<file path="src/rtl/alarm_pkg.sv">
// Shared types and time arithmetic for the alarm bank.
package alarm_pkg;

    typedef enum logic [1:0] {
        IDLE   = 2'd0,
        RING   = 2'd1,
        SNOOZE = 2'd2
    } state_t;

    localparam logic [4:0] HR_MAX  = 5'd23;
    localparam logic [5:0] MIN_MAX = 6'd59;

    typedef struct packed {
        logic [4:0] hr;
        logic [5:0] min;
    } hm_t;

    // n is at most 59, so at most one hour carry can occur
    function automatic hm_t add_min(input logic [4:0] hr, input logic [5:0] min, input logic [5:0] n);
        hm_t        res;
        logic [6:0] m_sum;
        logic [5:0] h_sum;
        m_sum = {1'b0, min} + {1'b0, n};
        if (m_sum > {1'b0, MIN_MAX}) begin
            res.min = 6'(m_sum - 7'd60);
            h_sum   = {1'b0, hr} + 6'd1;
        end else begin
            res.min = m_sum[5:0];
            h_sum   = {1'b0, hr};
        end
        if (h_sum > {1'b0, HR_MAX}) begin
            res.hr = 5'(h_sum - 6'd24);
        end else begin
            res.hr = h_sum[4:0];
        end
        return res;
    endfunction

endpackage

</file>
<file path="src/rtl/alarm_time_reg.sv">
// One alarm channel: stored hour/minute with edit carry, plus armed bit.
module alarm_time_reg
    import alarm_pkg::*;
(
    input  logic       clk,
    input  logic       rst,
    input  logic       set_mode,
    input  logic       hr_up,
    input  logic       min_up,
    input  logic       arm_tog,
    output logic [4:0] hr,
    output logic [5:0] min,
    output logic       armed
);

    logic [4:0] hr_r;
    logic [5:0] min_r;
    logic       armed_r;
    logic       carry_s;
    logic [5:0] min_next_s;
    logic [5:0] hr_sum_s;
    logic [4:0] hr_next_s;

    // Next edited time; hr_up and a minute carry may both add to the hour
    always_comb begin
        carry_s = min_up && (min_r == MIN_MAX);
        if (!min_up) begin
            min_next_s = min_r;
        end else if (carry_s) begin
            min_next_s = 6'd0;
        end else begin
            min_next_s = min_r + 6'd1;
        end
        hr_sum_s = {1'b0, hr_r} + {5'd0, hr_up} + {5'd0, carry_s};
        if (hr_sum_s > {1'b0, HR_MAX}) begin
            hr_next_s = 5'(hr_sum_s - 6'd24);
        end else begin
            hr_next_s = hr_sum_s[4:0];
        end
    end

    // Channel registers; arming is accepted even outside set mode
    always_ff @(posedge clk) begin
        if (rst) begin
            hr_r    <= 5'd0;
            min_r   <= 6'd0;
            armed_r <= 1'b0;
        end else begin
            if (set_mode) begin
                hr_r  <= hr_next_s;
                min_r <= min_next_s;
            end
            if (arm_tog) begin
                armed_r <= ~armed_r;
            end
        end
    end

    assign hr    = hr_r;
    assign min   = min_r;
    assign armed = armed_r;

endmodule

</file>
<file path="src/rtl/alarm_bank.sv">
// Multi-channel alarm: per-second match against the timekeeper, ring/snooze/dismiss event FSM.
module alarm_bank
    import alarm_pkg::*;
#(
    parameter int  N_ALM      = 4,
    parameter int  SNOOZE_MIN = 5,
    parameter int  RING_SEC   = 60,
    parameter int  MAX_SNOOZE = 3,
    localparam int SW         = (N_ALM > 1) ? $clog2(N_ALM) : 1
) (
    input  logic             clk,
    input  logic             rst,
    input  logic             sec_tick,
    input  logic [4:0]       cur_hr,
    input  logic [5:0]       cur_min,
    input  logic [5:0]       cur_sec,
    input  logic             set_mode,
    input  logic [SW-1:0]    sel,
    input  logic             hr_up,
    input  logic             min_up,
    input  logic             arm_tog,
    input  logic             snooze,
    input  logic             dismiss,
    output logic [4:0]       sel_hr,
    output logic [5:0]       sel_min,
    output logic             sel_armed,
    output logic [N_ALM-1:0] armed_mask,
    output logic             ring,
    output logic [SW-1:0]    ring_ch
);

    localparam int         RCW   = $clog2(RING_SEC + 1);
    localparam int         SCW   = (MAX_SNOOZE > 0) ? $clog2(MAX_SNOOZE + 1) : 1;
    localparam logic [5:0] SNZ_N = 6'(SNOOZE_MIN);

    logic [4:0]       ch_hr_s    [N_ALM];
    logic [5:0]       ch_min_s   [N_ALM];
    logic [N_ALM-1:0] ch_armed_s;
    logic [N_ALM-1:0] match_vec_s;
    logic             tick_zero_s;
    logic             match_any_s;
    logic [SW-1:0]    match_idx_s;

    state_t           state_r;
    logic             ring_r;
    logic [SW-1:0]    ring_ch_r;
    logic [RCW-1:0]   ring_cnt_r;
    logic [SCW-1:0]   snz_cnt_r;
    hm_t              tgt_r;

    assign tick_zero_s = sec_tick && (cur_sec == 6'd0);

    genvar gi;
    generate
        for (gi = 0; gi < N_ALM; gi++) begin : g_ch
            alarm_time_reg u_ch (
                .clk      (clk),
                .rst      (rst),
                .set_mode (set_mode),
                .hr_up    (hr_up   && (sel == SW'(gi))),
                .min_up   (min_up  && (sel == SW'(gi))),
                .arm_tog  (arm_tog && (sel == SW'(gi))),
                .hr       (ch_hr_s[gi]),
                .min      (ch_min_s[gi]),
                .armed    (ch_armed_s[gi])
            );
            assign match_vec_s[gi] = !set_mode && tick_zero_s && ch_armed_s[gi]
                                     && (cur_hr == ch_hr_s[gi]) && (cur_min == ch_min_s[gi]);
        end
    endgenerate

    assign armed_mask = ch_armed_s;

    // Read-back of the selected channel; out-of-range selections read as zero
    always_comb begin
        if (int'(sel) < N_ALM) begin
            sel_hr    = ch_hr_s[sel];
            sel_min   = ch_min_s[sel];
            sel_armed = ch_armed_s[sel];
        end else begin
            sel_hr    = 5'd0;
            sel_min   = 6'd0;
            sel_armed = 1'b0;
        end
    end

    // Lowest matching index wins: scan downward so the last hit kept is the lowest
    always_comb begin
        match_any_s = |match_vec_s;
        match_idx_s = {SW{1'b0}};
        for (int i = N_ALM - 1; i >= 0; i--) begin
            match_idx_s = match_vec_s[i] ? SW'(i) : match_idx_s;
        end
    end

    logic disarm_s;
    logic stop_s;
    logic timeout_s;
    logic snz_req_s;
    logic snz_ok_s;
    logic tgt_hit_s;
    hm_t  snz_tgt_s;

    assign disarm_s  = arm_tog && (sel == ring_ch_r) && armed_mask[ring_ch_r];
    assign stop_s    = dismiss || disarm_s;
    assign timeout_s = sec_tick && (int'(ring_cnt_r) == RING_SEC - 1);
    assign snz_req_s = snooze || timeout_s;
    assign snz_ok_s  = int'(snz_cnt_r) < MAX_SNOOZE;
    assign snz_tgt_s = add_min(cur_hr, cur_min, SNZ_N);
    assign tgt_hit_s = tick_zero_s && (cur_hr == tgt_r.hr) && (cur_min == tgt_r.min);

    // Event FSM with registered ring outputs
    always_ff @(posedge clk) begin
        if (rst) begin
            state_r    <= IDLE;
            ring_r     <= 1'b0;
            ring_ch_r  <= {SW{1'b0}};
            ring_cnt_r <= {RCW{1'b0}};
            snz_cnt_r  <= {SCW{1'b0}};
            tgt_r      <= '0;
        end else begin
            case (state_r)
                IDLE: begin
                    if (match_any_s) begin
                        state_r    <= RING;
                        ring_r     <= 1'b1;
                        ring_ch_r  <= match_idx_s;
                        ring_cnt_r <= {RCW{1'b0}};
                        snz_cnt_r  <= {SCW{1'b0}};
                    end
                end
                RING: begin
                    if (stop_s) begin
                        state_r   <= IDLE;
                        ring_r    <= 1'b0;
                        snz_cnt_r <= {SCW{1'b0}};
                    end else if (snz_req_s && snz_ok_s) begin
                        state_r   <= SNOOZE;
                        ring_r    <= 1'b0;
                        tgt_r     <= snz_tgt_s;
                        snz_cnt_r <= snz_cnt_r + SCW'(1);
                    end else if (snz_req_s) begin
                        state_r   <= IDLE;
                        ring_r    <= 1'b0;
                        snz_cnt_r <= {SCW{1'b0}};
                    end else if (sec_tick) begin
                        ring_cnt_r <= ring_cnt_r + RCW'(1);
                    end
                end
                SNOOZE: begin
                    if (stop_s) begin
                        state_r   <= IDLE;
                        ring_r    <= 1'b0;
                        snz_cnt_r <= {SCW{1'b0}};
                    end else if (tgt_hit_s) begin
                        state_r    <= RING;
                        ring_r     <= 1'b1;
                        ring_cnt_r <= {RCW{1'b0}};
                    end
                end
                default: begin
                    state_r <= IDLE;
                    ring_r  <= 1'b0;
                end
            endcase
        end
    end

    assign ring    = ring_r;
    assign ring_ch = ring_ch_r;

endmodule

</file>
<file path="config.mk">
export PLATFORM = asap7
export DESIGN_NAME = alarm_bank
export DESIGN_NICKNAME = d
export VERILOG_FILES = /design/src/rtl/alarm_pkg.sv /design/src/rtl/alarm_time_reg.sv /design/src/rtl/alarm_bank.sv
export SDC_FILE = /design/constraint.sdc
export NUM_CORES = 1
export LEC_CHECK = 0
export BUFFER_PORTS_ARGS = -buffer_cell BUFx4_ASAP7_75t_R
export CAP_MARGIN = 20
export CORE_UTILIZATION = 37
export CORNER = WC
export DETAILED_ROUTE_END_ITERATION = 7
export GPL_TIMING_DRIVEN = 0
export PLACE_DENSITY_LB_ADDON = 0.08
export SETUP_SLACK_MARGIN = 15.0
export SYNTH_ARGS = -nofsm -noshare
export SYNTH_HDL_FRONTEND = slang
export SYNTH_SLANG_ARGS = --single-unit
</file>
<file path="constraint.sdc">
# times in ps, capacitances in fF
create_clock -name clk -period 570 [get_ports clk]
set_input_delay 85.5 -clock clk [delete_from_list [all_inputs] [get_ports clk]]
set_output_delay 85.5 -clock clk [all_outputs]
set_load 1 [all_outputs]
</file>
<file path="asap7_excerpts/config.mk">
# From asap7/config.mk (excerpt)
# The design's config.mk overrides what is set with ?=.
export DONT_USE_CELLS          = *x1p*_ASAP7* *xp*_ASAP7*
export DONT_USE_CELLS          += SDF* ICG*
export IO_PLACER_H             ?= M4
export IO_PLACER_V             ?= M5
export PLACE_DENSITY ?= 0.60
export MIN_ROUTING_LAYER       ?= M2
export MIN_CLK_ROUTING_LAYER   ?= M4
export MAX_ROUTING_LAYER       ?= M7
</file>
<file path="asap7_excerpts/tech.lef">
# From asap7/lef/asap7_tech_1x_201209.lef (excerpt)
LAYER M2
  TYPE ROUTING ;
  DIRECTION HORIZONTAL ;
  WIDTH 0.018 ;
  PITCH 0.045 0.036 ;
END M2
LAYER M3
  TYPE ROUTING ;
  DIRECTION VERTICAL ;
  PITCH 0.036 ;
  WIDTH 0.018 ;
END M3
LAYER M4
  TYPE ROUTING ;
  DIRECTION HORIZONTAL ;
  PITCH 0.048 ;
  WIDTH 0.024 ;
END M4
LAYER M5
  TYPE ROUTING ;
  DIRECTION VERTICAL ;
  PITCH 0.048 ;
  WIDTH 0.024 ;
END M5
LAYER M6
  TYPE ROUTING ;
  DIRECTION HORIZONTAL ;
  PITCH 0.064 ;
  WIDTH 0.032 ;
END M6
LAYER M7
  TYPE ROUTING ;
  DIRECTION VERTICAL ;
  PITCH 0.064 ;
  WIDTH 0.032 ;
  TYPE ROUTING ;
  DIRECTION VERTICAL ;
END M7
# From asap7/lef/asap7sc7p5t_28_R_1x_220121a.lef (excerpt)
SITE asap7sc7p5t
  CLASS CORE ;
  SIZE 0.054 BY 0.270 ;
END asap7sc7p5t
</file>
<file path="asap7_excerpts/setRC.tcl">
# From asap7/setRC.tcl (excerpt)
# Resistance in kohm and capacitance in fF, per um of wire. Final timing uses extracted values instead.
set_layer_rc -layer M2 -resistance 4.62311E-02 -capacitance 1.84542E-01
set_layer_rc -layer M3 -resistance 3.63251E-02 -capacitance 1.53955E-01
set_layer_rc -layer M4 -resistance 2.03083E-02 -capacitance 1.89434E-01
set_layer_rc -layer M5 -resistance 1.93005E-02 -capacitance 1.71593E-01
set_layer_rc -layer M6 -resistance 1.18619E-02 -capacitance 1.76146E-01
set_layer_rc -layer M7 -resistance 1.25311E-02 -capacitance 1.47030E-01
set_wire_rc -signal -resistance 3.23151E-02 -capacitance 1.73323E-01
set_wire_rc -clock -resistance 5.13971E-02 -capacitance 1.44549E-01
</file>
<file path="asap7_excerpts/cells.lib">
/* Parts of the Liberty data used for synthesis and timing (excerpt, values as in the source).
   Cells: for some kinds of gate, the type with the most instances after synthesis of run 1. It also
   covers part of the worst setup path after synthesis of run 1. Delay tables are given for some
   arcs of that path, cut to the rows and columns near its slews and loads. Where several tables fit
   an arc's edges, the slowest sets its delay; tables that set no delay on this path are left out.
   All files have the units and conditions of the first. Other cells, attributes and tables are
   omitted. */
/* asap7/lib/NLDM/asap7sc7p5t_AO_RVT_SS_nldm_211120.lib.gz */
library (asap7sc7p5t_AO_RVT_SS_nldm_211120) {
  delay_model : table_lookup;
  capacitive_load_unit (1,ff);
  leakage_power_unit : "1pW";
  time_unit : "1ps";
  voltage_unit : "1V";
  nom_temperature : 100;
  nom_voltage : 0.63;
  operating_conditions (PVT_0P63V_100C) {
    process : 1;
    temperature : 100;
    voltage : 0.63;
  }
  lu_table_template (delay_template_7x7_x1) {
    variable_1 : input_net_transition;
    variable_2 : total_output_net_capacitance;
  }
  cell (AO221x1_ASAP7_75t_R) {
    area : 0.1458;
    pin (Y) {
      direction : output;
      function : "(A1 * A2) + (B1 * B2) + (C)";
      max_capacitance : 46.08;
      timing () {
        related_pin : "B1";
        timing_sense : positive_unate;
        timing_type : combinational;
        when : "(A1 * !A2 * B2 * !C)";
        cell_fall (delay_template_7x7_x1) {
          index_1 ("5, 10, 20");
          index_2 ("0.72, 1.44");
          values ( \
            "41.4094, 46.9065", \
            "42.4893, 47.9806", \
            "44.7449, 50.2475" \
          );
        }
      }
    }
    pin (A1) {
      direction : input;
      capacitance : 0.437155;
    }
    pin (A2) {
      direction : input;
      capacitance : 0.404668;
    }
    pin (B1) {
      direction : input;
      capacitance : 0.483656;
    }
    pin (B2) {
      direction : input;
      capacitance : 0.451061;
    }
    pin (C) {
      direction : input;
      capacitance : 0.447895;
    }
  }
}
/* asap7/lib/NLDM/asap7sc7p5t_INVBUF_RVT_SS_nldm_220122.lib.gz */
library (asap7sc7p5t_INVBUF_RVT_SS_nldm_211120) {
  lu_table_template (delay_template_7x7_x1) {
    variable_1 : input_net_transition;
    variable_2 : total_output_net_capacitance;
  }
  cell (BUFx2_ASAP7_75t_R) {
    area : 0.0729;
    pin (Y) {
      direction : output;
      function : "A";
      max_capacitance : 92.16;
      timing () {
        related_pin : "A";
        timing_sense : positive_unate;
        timing_type : combinational;
        cell_rise (delay_template_7x7_x1) {
          index_1 ("5, 10, 20");
          index_2 ("2.88, 5.76");
          values ( \
            "29.7048, 39.3654", \
            "31.6256, 41.1868", \
            "35.1704, 44.8399" \
          );
        }
      }
    }
    pin (A) {
      direction : input;
      capacitance : 0.5065;
    }
  }
  cell (INVx1_ASAP7_75t_R) {
    area : 0.04374;
    pin (Y) {
      direction : output;
      function : "!A";
      max_capacitance : 46.08;
      timing () {
        related_pin : "A";
        timing_sense : negative_unate;
        timing_type : combinational;
        cell_fall (delay_template_7x7_x1) {
          index_1 ("10, 20, 40, 80, 160");
          index_2 ("0.72, 1.44, 2.88");
          values ( \
            "10.0385, 13.475, 20.5114", \
            "13.3213, 17.2632, 24.2587", \
            "17.9629, 23.5335, 31.9242", \
            "24.2246, 32.2549, 44.0278", \
            "32.7812, 43.8698, 60.0924" \
          );
        }
      }
    }
    pin (A) {
      direction : input;
      capacitance : 0.578766;
    }
  }
}
/* asap7/lib/NLDM/asap7sc7p5t_SEQ_RVT_SS_nldm_220123.lib */
library (asap7sc7p5t_SEQ_RVT_SS_nldm_220123) {
  cell (DFFHQNx1_ASAP7_75t_R) {
    area : 0.2916;
    leakage_power () {
      value : 3148.24;
    }
    pin (QN) {
      direction : output;
      function : "IQN";
      max_capacitance : 46.08;
    }
    pin (CLK) {
      direction : input;
      capacitance : 0.446638;
    }
    pin (D) {
      direction : input;
      capacitance : 0.524726;
    }
    ff (IQN,IQNN) {
      clocked_on : "CLK";
      next_state : "!D";
    }
  }
}
/* asap7/lib/NLDM/asap7sc7p5t_SIMPLE_RVT_SS_nldm_211120.lib.gz */
library (asap7sc7p5t_SIMPLE_RVT_SS_nldm_211120) {
  lu_table_template (delay_template_7x7_x1) {
    variable_1 : input_net_transition;
    variable_2 : total_output_net_capacitance;
  }
  cell (NAND2x1_ASAP7_75t_R) {
    area : 0.08748;
    leakage_power () {
      value : 1019.9;
    }
    pin (Y) {
      direction : output;
      function : "(!A) + (!B)";
      max_capacitance : 46.08;
    }
    pin (A) {
      direction : input;
      capacitance : 0.924899;
    }
    pin (B) {
      direction : input;
      capacitance : 0.924444;
    }
  }
  cell (NOR2x1_ASAP7_75t_R) {
    area : 0.08748;
    pin (Y) {
      direction : output;
      function : "(!A * !B)";
      max_capacitance : 46.08;
      timing () {
        related_pin : "B";
        timing_sense : negative_unate;
        timing_type : combinational;
        cell_rise (delay_template_7x7_x1) {
          index_1 ("20, 40");
          index_2 ("0.72, 1.44");
          values ( \
            "16.5138, 21.2471", \
            "20.4932, 26.8619" \
          );
        }
      }
    }
    pin (A) {
      direction : input;
      capacitance : 0.940205;
    }
    pin (B) {
      direction : input;
      capacitance : 0.955654;
    }
  }
  cell (OR3x1_ASAP7_75t_R) {
    area : 0.08748;
    pin (Y) {
      direction : output;
      function : "(A) + (B) + (C)";
      max_capacitance : 46.08;
      timing () {
        related_pin : "C";
        timing_sense : positive_unate;
        timing_type : combinational;
        cell_fall (delay_template_7x7_x1) {
          index_1 ("10, 20, 40");
          index_2 ("0.72, 1.44, 2.88");
          values ( \
            "44.2832, 49.8127, 58.8612", \
            "46.2898, 51.8108, 60.8392", \
            "49.9615, 55.4759, 64.4735" \
          );
        }
      }
    }
    pin (A) {
      direction : input;
      capacitance : 0.549179;
    }
    pin (B) {
      direction : input;
      capacitance : 0.510903;
    }
    pin (C) {
      direction : input;
      capacitance : 0.511424;
    }
  }
  cell (XNOR2x2_ASAP7_75t_R) {
    area : 0.16038;
    leakage_power () {
      value : 3279.96;
    }
    pin (Y) {
      direction : output;
      function : "(A * B) + (!A * !B)";
      max_capacitance : 92.16;
    }
    pin (A) {
      direction : input;
      capacitance : 0.902191;
    }
    pin (B) {
      direction : input;
      capacitance : 0.858791;
    }
  }
}
</file>
Cells and area after synthesis of run 1, for the excerpt's cell types
{"cell_type": "DFFHQNx1", "count": 71, "total_area_um2": 20.704}
{"cell_type": "NAND2x1", "count": 60, "total_area_um2": 5.249}
{"cell_type": "XNOR2x2", "count": 56, "total_area_um2": 8.981}
{"cell_type": "INVx1", "count": 56, "total_area_um2": 2.449}
{"cell_type": "BUFx2", "count": 44, "total_area_um2": 3.208}
{"cell_type": "OR3x1", "count": 39, "total_area_um2": 3.412}
{"cell_type": "NOR2x1", "count": 24, "total_area_um2": 2.100}
{"cell_type": "AO221x1", "count": 2, "total_area_um2": 0.292}
{"cell_type": "types not in the excerpt (29)", "count": 304, "total_area_um2": 33.140}
{"cell_type": "total", "count": 656, "total_area_um2": 79.534}

Cell delays on the worst setup path before layout of run 1
OpenSTA, ideal clock, no wires.
{"block": "synth_launch", "kind": "input -> register", "port_arrival_ps": 85.5}
{"cell_type": "BUFx2", "arc": "A to Y", "edge_in_out": "rise to rise", "in_slew_ps": 0.0, "fanout": 8, "output_load_fF": 4.40, "cell_delay_ps": 32.9, "t_out_ps": 118.4}
{"cell_type": "INVx1", "arc": "A to Y", "edge_in_out": "rise to fall", "in_slew_ps": 36.9, "fanout": 3, "output_load_fF": 1.50, "cell_delay_ps": 22.9, "t_out_ps": 141.4}
{"cell_type": "BUFx2", "arc": "A to Y", "edge_in_out": "fall to fall", "in_slew_ps": 24.0, "fanout": 10, "output_load_fF": 6.83, "cell_delay_ps": 49.6, "t_out_ps": 190.9}
{"cell_type": "OR5x1", "arc": "C to Y", "edge_in_out": "fall to fall", "in_slew_ps": 40.7, "fanout": 1, "output_load_fF": 0.51, "cell_delay_ps": 71.5, "t_out_ps": 262.5}
{"cell_type": "BUFx2", "arc": "A to Y", "edge_in_out": "fall to fall", "in_slew_ps": 23.9, "fanout": 2, "output_load_fF": 1.91, "cell_delay_ps": 35.8, "t_out_ps": 298.3}
{"cell_type": "FAx1", "arc": "CI to CON", "edge_in_out": "fall to rise", "in_slew_ps": 17.3, "fanout": 2, "output_load_fF": 1.50, "cell_delay_ps": 41.6, "t_out_ps": 339.9}
{"cell_type": "INVx1", "arc": "A to Y", "edge_in_out": "rise to fall", "in_slew_ps": 81.3, "fanout": 1, "output_load_fF": 0.51, "cell_delay_ps": 22.0, "t_out_ps": 361.9}
{"cell_type": "OR3x1", "arc": "C to Y", "edge_in_out": "fall to fall", "in_slew_ps": 23.7, "fanout": 2, "output_load_fF": 1.48, "cell_delay_ps": 52.8, "t_out_ps": 414.7}
{"cell_type": "NOR2x1", "arc": "B to Y", "edge_in_out": "fall to rise", "in_slew_ps": 27.6, "fanout": 1, "output_load_fF": 0.86, "cell_delay_ps": 19.1, "t_out_ps": 433.8}
{"cell_type": "XNOR2x2", "arc": "B to Y", "edge_in_out": "rise to fall", "in_slew_ps": 28.5, "fanout": 1, "output_load_fF": 0.48, "cell_delay_ps": 54.5, "t_out_ps": 488.3}
{"cell_type": "AO221x1", "arc": "B1 to Y", "edge_in_out": "fall to fall", "in_slew_ps": 14.6, "fanout": 1, "output_load_fF": 0.58, "cell_delay_ps": 42.4, "t_out_ps": 530.7}
{"cell_type": "INVx1", "arc": "A to Y", "edge_in_out": "fall to rise", "in_slew_ps": 18.3, "fanout": 1, "output_load_fF": 0.52, "cell_delay_ps": 13.3, "t_out_ps": 544.0}
{"block": "synth_capture", "arrival_ps": 544.0, "required_time_ps": 541.5, "path_slack_ps": -2.5}

==> results.cfg, run 1 <==
[critical_path]
cp_data_required_time_ps = 646
startpoint_type = flip-flop
path_cells = BUFx3 -> OR4x1 -> OR5x1 -> BUFx3 -> FAx1 -> INVx1 -> OR3x1 -> NOR2x1 -> XNOR2x2 -> AO221x1 -> INVx1
cp-end-kind = flip-flop
rr_endpoint = g_ch[3].u_ch.hr[3]
worst-path-max-fanout = 4
rr_startpoint = g_ch[3].u_ch.min[0]
critPathTopFamily = simple AND/OR/NAND/NOR gates
criticalPathCategory = reg -> reg
cp_slowest_cell = DFFHQNx1
rr_worst_depth = 11
arrival_ps = 626
max_stage_delay_ps = 77
regToRegSetupSlack_ps = 20
crit_path_start = g_ch[3].u_ch.min[0]
critPathBufInv = 4

[clocking]
worstSkewPairLatency_ps = 94
clkTransAtPathRegs_ps = 37
clock_sinks = 71
clock-root-buffer = BUFx4
htreeDepth = 3
cts_inserted_buffers = 9
ctsLongestPathBuffers = 2
cts_tree = built

[final_layout]
drive_above_1_share_pct = 40.7
area_growth_pct = 13.3
layout_common_cells = DFFHQNx1 (71), BUFx2 (60), NAND2x1 (60), XNOR2x2 (56), INVx1 (55)
regArea_um2 = 20.7
utilization_pct = 42.3
multi_input_area_um2 = 50.8
fin_nets = 757
n_antenna_cell = 0
fillers = 1144
final_common_cell = DFFHQNx1

[die]
die_w_um = 16.7
initial_core_util_pct = 37.3
fp-row-count = 54
die_area_um2 = 278
die_h_um = 16.7
core-area_um2 = 213
io_pins = 47

[drt]
drt_first_iter_violations = 166
drc = 0
drt.antenna.violating_nets = 0
vias_per_cell = 7.11
first_pass_iters = 4
dr_total_vias = 5962
wl_per_cell_um = 2.37
routed_wirelength_um = 1990

[yosys]
syn_area_um2 = 79.5
synth_seq_cells = 71
yosys_warnings = 1
synthCells = 656
seq_area_frac_synth_pct = 26.0
ys_types = 37
synthFlopType = DFFHQNx1
synth-async-reset-ratio_pct = 0
syn_nets = 688
syn_avg_cell_area_um2 = 0.121

[global_route]
grt_overflow = 0
grt_first_pass_wirelength_um = 3010
grt_max_degree = 12
grt_use_total_pct = 8.73
grt_pass1_vias = 5411

[timing]
fin_crit_sh_pct = 96.5
whs_ps = 47.9
maxSlewViolCount = 0
clock_skew_ps = 6.66
tightestPinTransition_ps = 128
max_slew_margin_pct = 60.1
rsz0062_at_grt = true
hold_viol = 0
max_freq_mhz = 1820
min_period_ps = 550
finalSetupViolCount = 0

[power]
p_per_area_mw_per_mm2 = 2870
total_leakage_power_nw = 1190
p_total_mw = 0.259
vdd_drop_max_uv = 906

[status]
run_status = finished, final reports clean

[placed_design]
io_buffers = 37
dp.final_hpwl_um = 1530
gp_congestion = 0.596

[worst_hold_path]
whs_endpoint = g_ch[3].u_ch.hr[3]
hp-class = in -> reg
hp-start = rst
hold_depth = 3

[flow_run]
drv_cap = 0
cell type report:
cell class                 instances  area share [%]
multi-input combinational        461            56.3
sequential                        71            23.0
buffer                            66            6.23
timing repair buffer              58            5.94
tap                              108            3.49
inverter                          58            2.86
clock buffer                      15            2.10
clock inverter                     1          0.0809
timing repair:
item | 4_1_cts | 5_1_grt
resized for setup | 1 | 1
setup buffers | 3 | 18
pin swaps | 1 | 5
hold buffers | 0 | 0
setup endpoints to repair | 4 | 11
sequential cells by signal, summed over array words and instances (netlist names):
| signal | flops |
|---|---|
| snz_cnt_r | 2 |
| ring_ch | 2 |
| g_ch.u_ch.hr | 20 |
| tgt_r | 11 |
| state_r | 2 |
| g_ch.u_ch.min | 24 |
| ring_cnt_r | 6 |
| g_ch.u_ch.armed | 4 |
worst reg2reg max path: stages, from the launching register on:
cell and delay [ps]:
DFFHQNx1 77, BUFx3 36, OR4x1 59, OR5x1 72, BUFx3 35, FAx1 44, INVx1 23, OR3x1 51
NOR2x1 20, XNOR2x2 55, AO221x1 45, INVx1 15
stage by stage:
step           setup WS [ps]  area [um2]  std cells  setup TNS, ps
2_1_floorplan           20.9        79.7        656              0
3_3_place_gp           -40.6        86.6        801           -162
3_5_place_dp           -41.3        86.6        801           -175
5_1_grt               -0.978        90.1        838         -0.978
4_1_cts                 12.9        88.8        820              0
6_report                19.7        90.1        838              0
report_power, final:
group          leakage (nW)  internal [mW]  switching (mW)
sequential              180          0.117         0.00140
clock                  34.8         0.0487          0.0423
combinational           978         0.0253          0.0231
how the worst max path moves through the flow:
stage,endpoint,cells after the start
after floorplan,g_ch[3].u_ch.hr[3],11
after global placement,g_ch[1].u_ch.hr[4],10
after detailed placement,g_ch[1].u_ch.hr[4],10
after CTS,g_ch[3].u_ch.hr[3],10
after global routing,g_ch[3].u_ch.hr[3],11
final,g_ch[3].u_ch.hr[3],11
synthesized netlist by cell type (7+ instances only):
cell type	n	share of area [%]
AND2x2	23	2.5
OAI21x1	14	2.1
DFFHQNx1	71	26
INVx1	56	3.1
AND3x1	36	4.0
AO21x1	38	4.2
BUFx2	44	4.0
OR3x1	39	4.3
OA21x2	21	2.7
AOI21x1	25	3.7
AND4x1	7	0.90
BUFx3	15	1.6
XOR2x2	7	1.4
OA211x2	34	5.0
OR2x2	8	0.88
NAND2x1	60	6.6
NOR2x1	24	2.6
OR4x1	32	4.1
OR5x1	7	1.0
XNOR2x1	8	1.8
XNOR2x2	56	11
cells by family (layout without fill, tap and decap cells):
kind of cell / after synthesis / in the layout / share of synthesized area [%]
compound gates: 146 / 146 / 20.7
xor+xnor: 71 / 71 / 14.5
fa+ha+maj: 4 / 4 / 1.03
buf+inv: 124 / 198 / 10.1
flops: 71 / 71 / 26.0
simple gates: 240 / 240 / 27.7
metal layers:
metal / share of wire, % / vias to the layer above / global-route usage (%) / routed length (um)
M7: 0 / - / 0 / 0
M6: 0 / 0 / 0 / 0
M5: 1.7 / 0 / 1.77 / 34
M4: 5.9 / 33 / 1.91 / 118
M3: 50 / 266 / 18.0 / 1000
M2: 42 / 3315 / 20.5 / 834
M1: - / 2348 / - / -
Power figures use the tool's default switching activity.
==> run 2: changes to the inputs <==
--- a/config.mk
+++ b/config.mk
@@ -9,6 +9,7 @@
 export CAP_MARGIN = 20
 export CORE_UTILIZATION = 37
 export CORNER = WC
+export CTS_BUF_LIST = BUFx8_ASAP7_75t_R
 export DETAILED_ROUTE_END_ITERATION = 7
 export GPL_TIMING_DRIVEN = 0
 export PLACE_DENSITY_LB_ADDON = 0.08
==> run 2 against run 1 <==
  * Die area unchanged
  * Setup slack improved by 4.4 ps
  * Worst hold slack improved by 18 ps
==> results.cfg, run 2 (same netlist as run 1, synthesis figures left out) <==
[final_layout]
utilization_pct = 42.2
drive_above_1_share_pct = 40.1
layout_common_cells = DFFHQNx1 (71), NAND2x1 (60), INVx1 (58), XNOR2x2 (56), BUFx2 (55)
n_antenna_cell = 0
area_growth_pct = 13.3
final_common_cell = DFFHQNx1
largest_reg_flops = 24
fin_area_um2 = 90.1
fin_nets = 755
fin_cells = 836

[power]
p_per_area_mw_per_mm2 = 2910
vdd_drop_max_uv = 962
p_total_mw = 0.262
total_leakage_power_nw = 1190

[drt]
vias_per_cell = 7.25
wl_per_cell_um = 2.39
dr_total_vias = 6059
drt.antenna.violating_nets = 0
first_pass_iters = 4
routed_wirelength_um = 2000
drt_first_iter_violations = 134
drc = 0

[timing]
clock_skew_ps = 4.69
max_freq_mhz = 1830
setup-tns-final_ps = 0
tightestPinTransition_ps = 128
min_period_ps = 546
maxSlewViolCount = 0
hold_viol = 0
rsz0062_at_grt = true
fin_crit_sh_pct = 95.8
finalSetupViolCount = 0
max_slew_margin_pct = 59.9

[placed_design]
placedInstanceArea_um2 = 86.6
dp.final_hpwl_um = 1530
io_buffers = 37
dp_cells = 801
gp_congestion = 0.596

[clocking]
clock-root-buffer = BUFx8
ctsLongestPathBuffers = 2
clkTransAtPathRegs_ps = 25
cts_tree = built
cts-hold-fix-buffers = 0
cts_inserted_buffers = 9
clock_sinks = 71
htreeDepth = 3
worstSkewPairLatency_ps = 78

[critical_path]
criticalPathCategory = reg -> reg
cp_data_required_time_ps = 630
worst-path-max-fanout = 4
cp-end-kind = flip-flop
arrival_ps = 606
startpoint_type = flip-flop

[global_route]
grt_first_pass_wirelength_um = 3000
grt_max_degree = 12
grt_overflow = 0
grt_pass1_vias = 5415
grt_use_total_pct = 8.69

[flow_run]
drv_cap = 0

[die]
die_area_um2 = 278
die_h_um = 16.7
fp-row-count = 54
io_pins = 47
initial_core_util_pct = 37.3
core-area_um2 = 213
die_w_um = 16.7

[status]
run_status = finished, final reports clean

[worst_hold_path]
hp-class = in -> reg
[run 2: changes by cell type in the layout (fill, tap and decap cells not counted), sizes merged]
cell,before,now
BUF,139,132
INV,59,64
[run 2: path summary, 6_finish.rpt]
kind | start | end | slack [ps] | cells past startpoint
max reg2reg | g_ch[3].u_ch.min[0] | g_ch[3].u_ch.hr[3] | 24 | 11
max | g_ch[3].u_ch.min[0] | g_ch[3].u_ch.hr[3] | 24 | 11
min | rst | g_ch[3].u_ch.hr[3] | 66 | 3
min reg2reg | ring_ch[1] | ring_ch[1] | 90 | 1
[run 2: layer usage]
metal	GRT usage (%)	vias up	routed length (um)
M1	-	2344	-
M2	20.4	3386	825
M3	17.9	290	1010
M4	1.53	39	124
M5	2.08	0	38
M6	0	0	0
M7	0	-	0
[run 2: final cells by class]
type                       count  area [um2]
fill                        1142         123
multi-input combinational    461        50.8
sequential                    71        20.7
buffer                        66        5.61
timing repair buffer          56        5.21
tap                          108        3.15
inverter                      58        2.58
clock buffer                  10        1.75
clock inverter                 6       0.350
[run 2: timing repair]
item,4_1_cts,5_1_grt
resized for setup,0,2
endpoints found under the setup margin,1,10
pin swaps,1,4
setup buffers,2,17
hold endpoints to repair,0,0
[run 2: through the flow]
stage               setup slack (ps)  hold WS (ps)
floorplan                       20.9          84.4
global placement               -40.6          87.6
detailed placement             -41.3          89.7
CTS                             15.2          66.1
global route                    2.01          66.5
finish                          24.2          66.0
[run 2: worst max-delay path: stages, from the launching register on]
cell and delay [ps]:
DFFHQNx1 74, BUFx3 36, OR4x1 59, OR5x1 72, BUFx3 35, FAx1 44
INVx1 23, OR3x1 51, NOR2x1 20, XNOR2x2 55, AO221x1 44, INVx1 14
[run 2: power by group]
part,switching (mW),total [mW],internal (mW)
Combinational,0.0230,0.0493,0.0253
Clock,0.0448,0.0936,0.0488
Sequential,0.00150,0.120,0.118
Total,0.0693,0.262,0.192
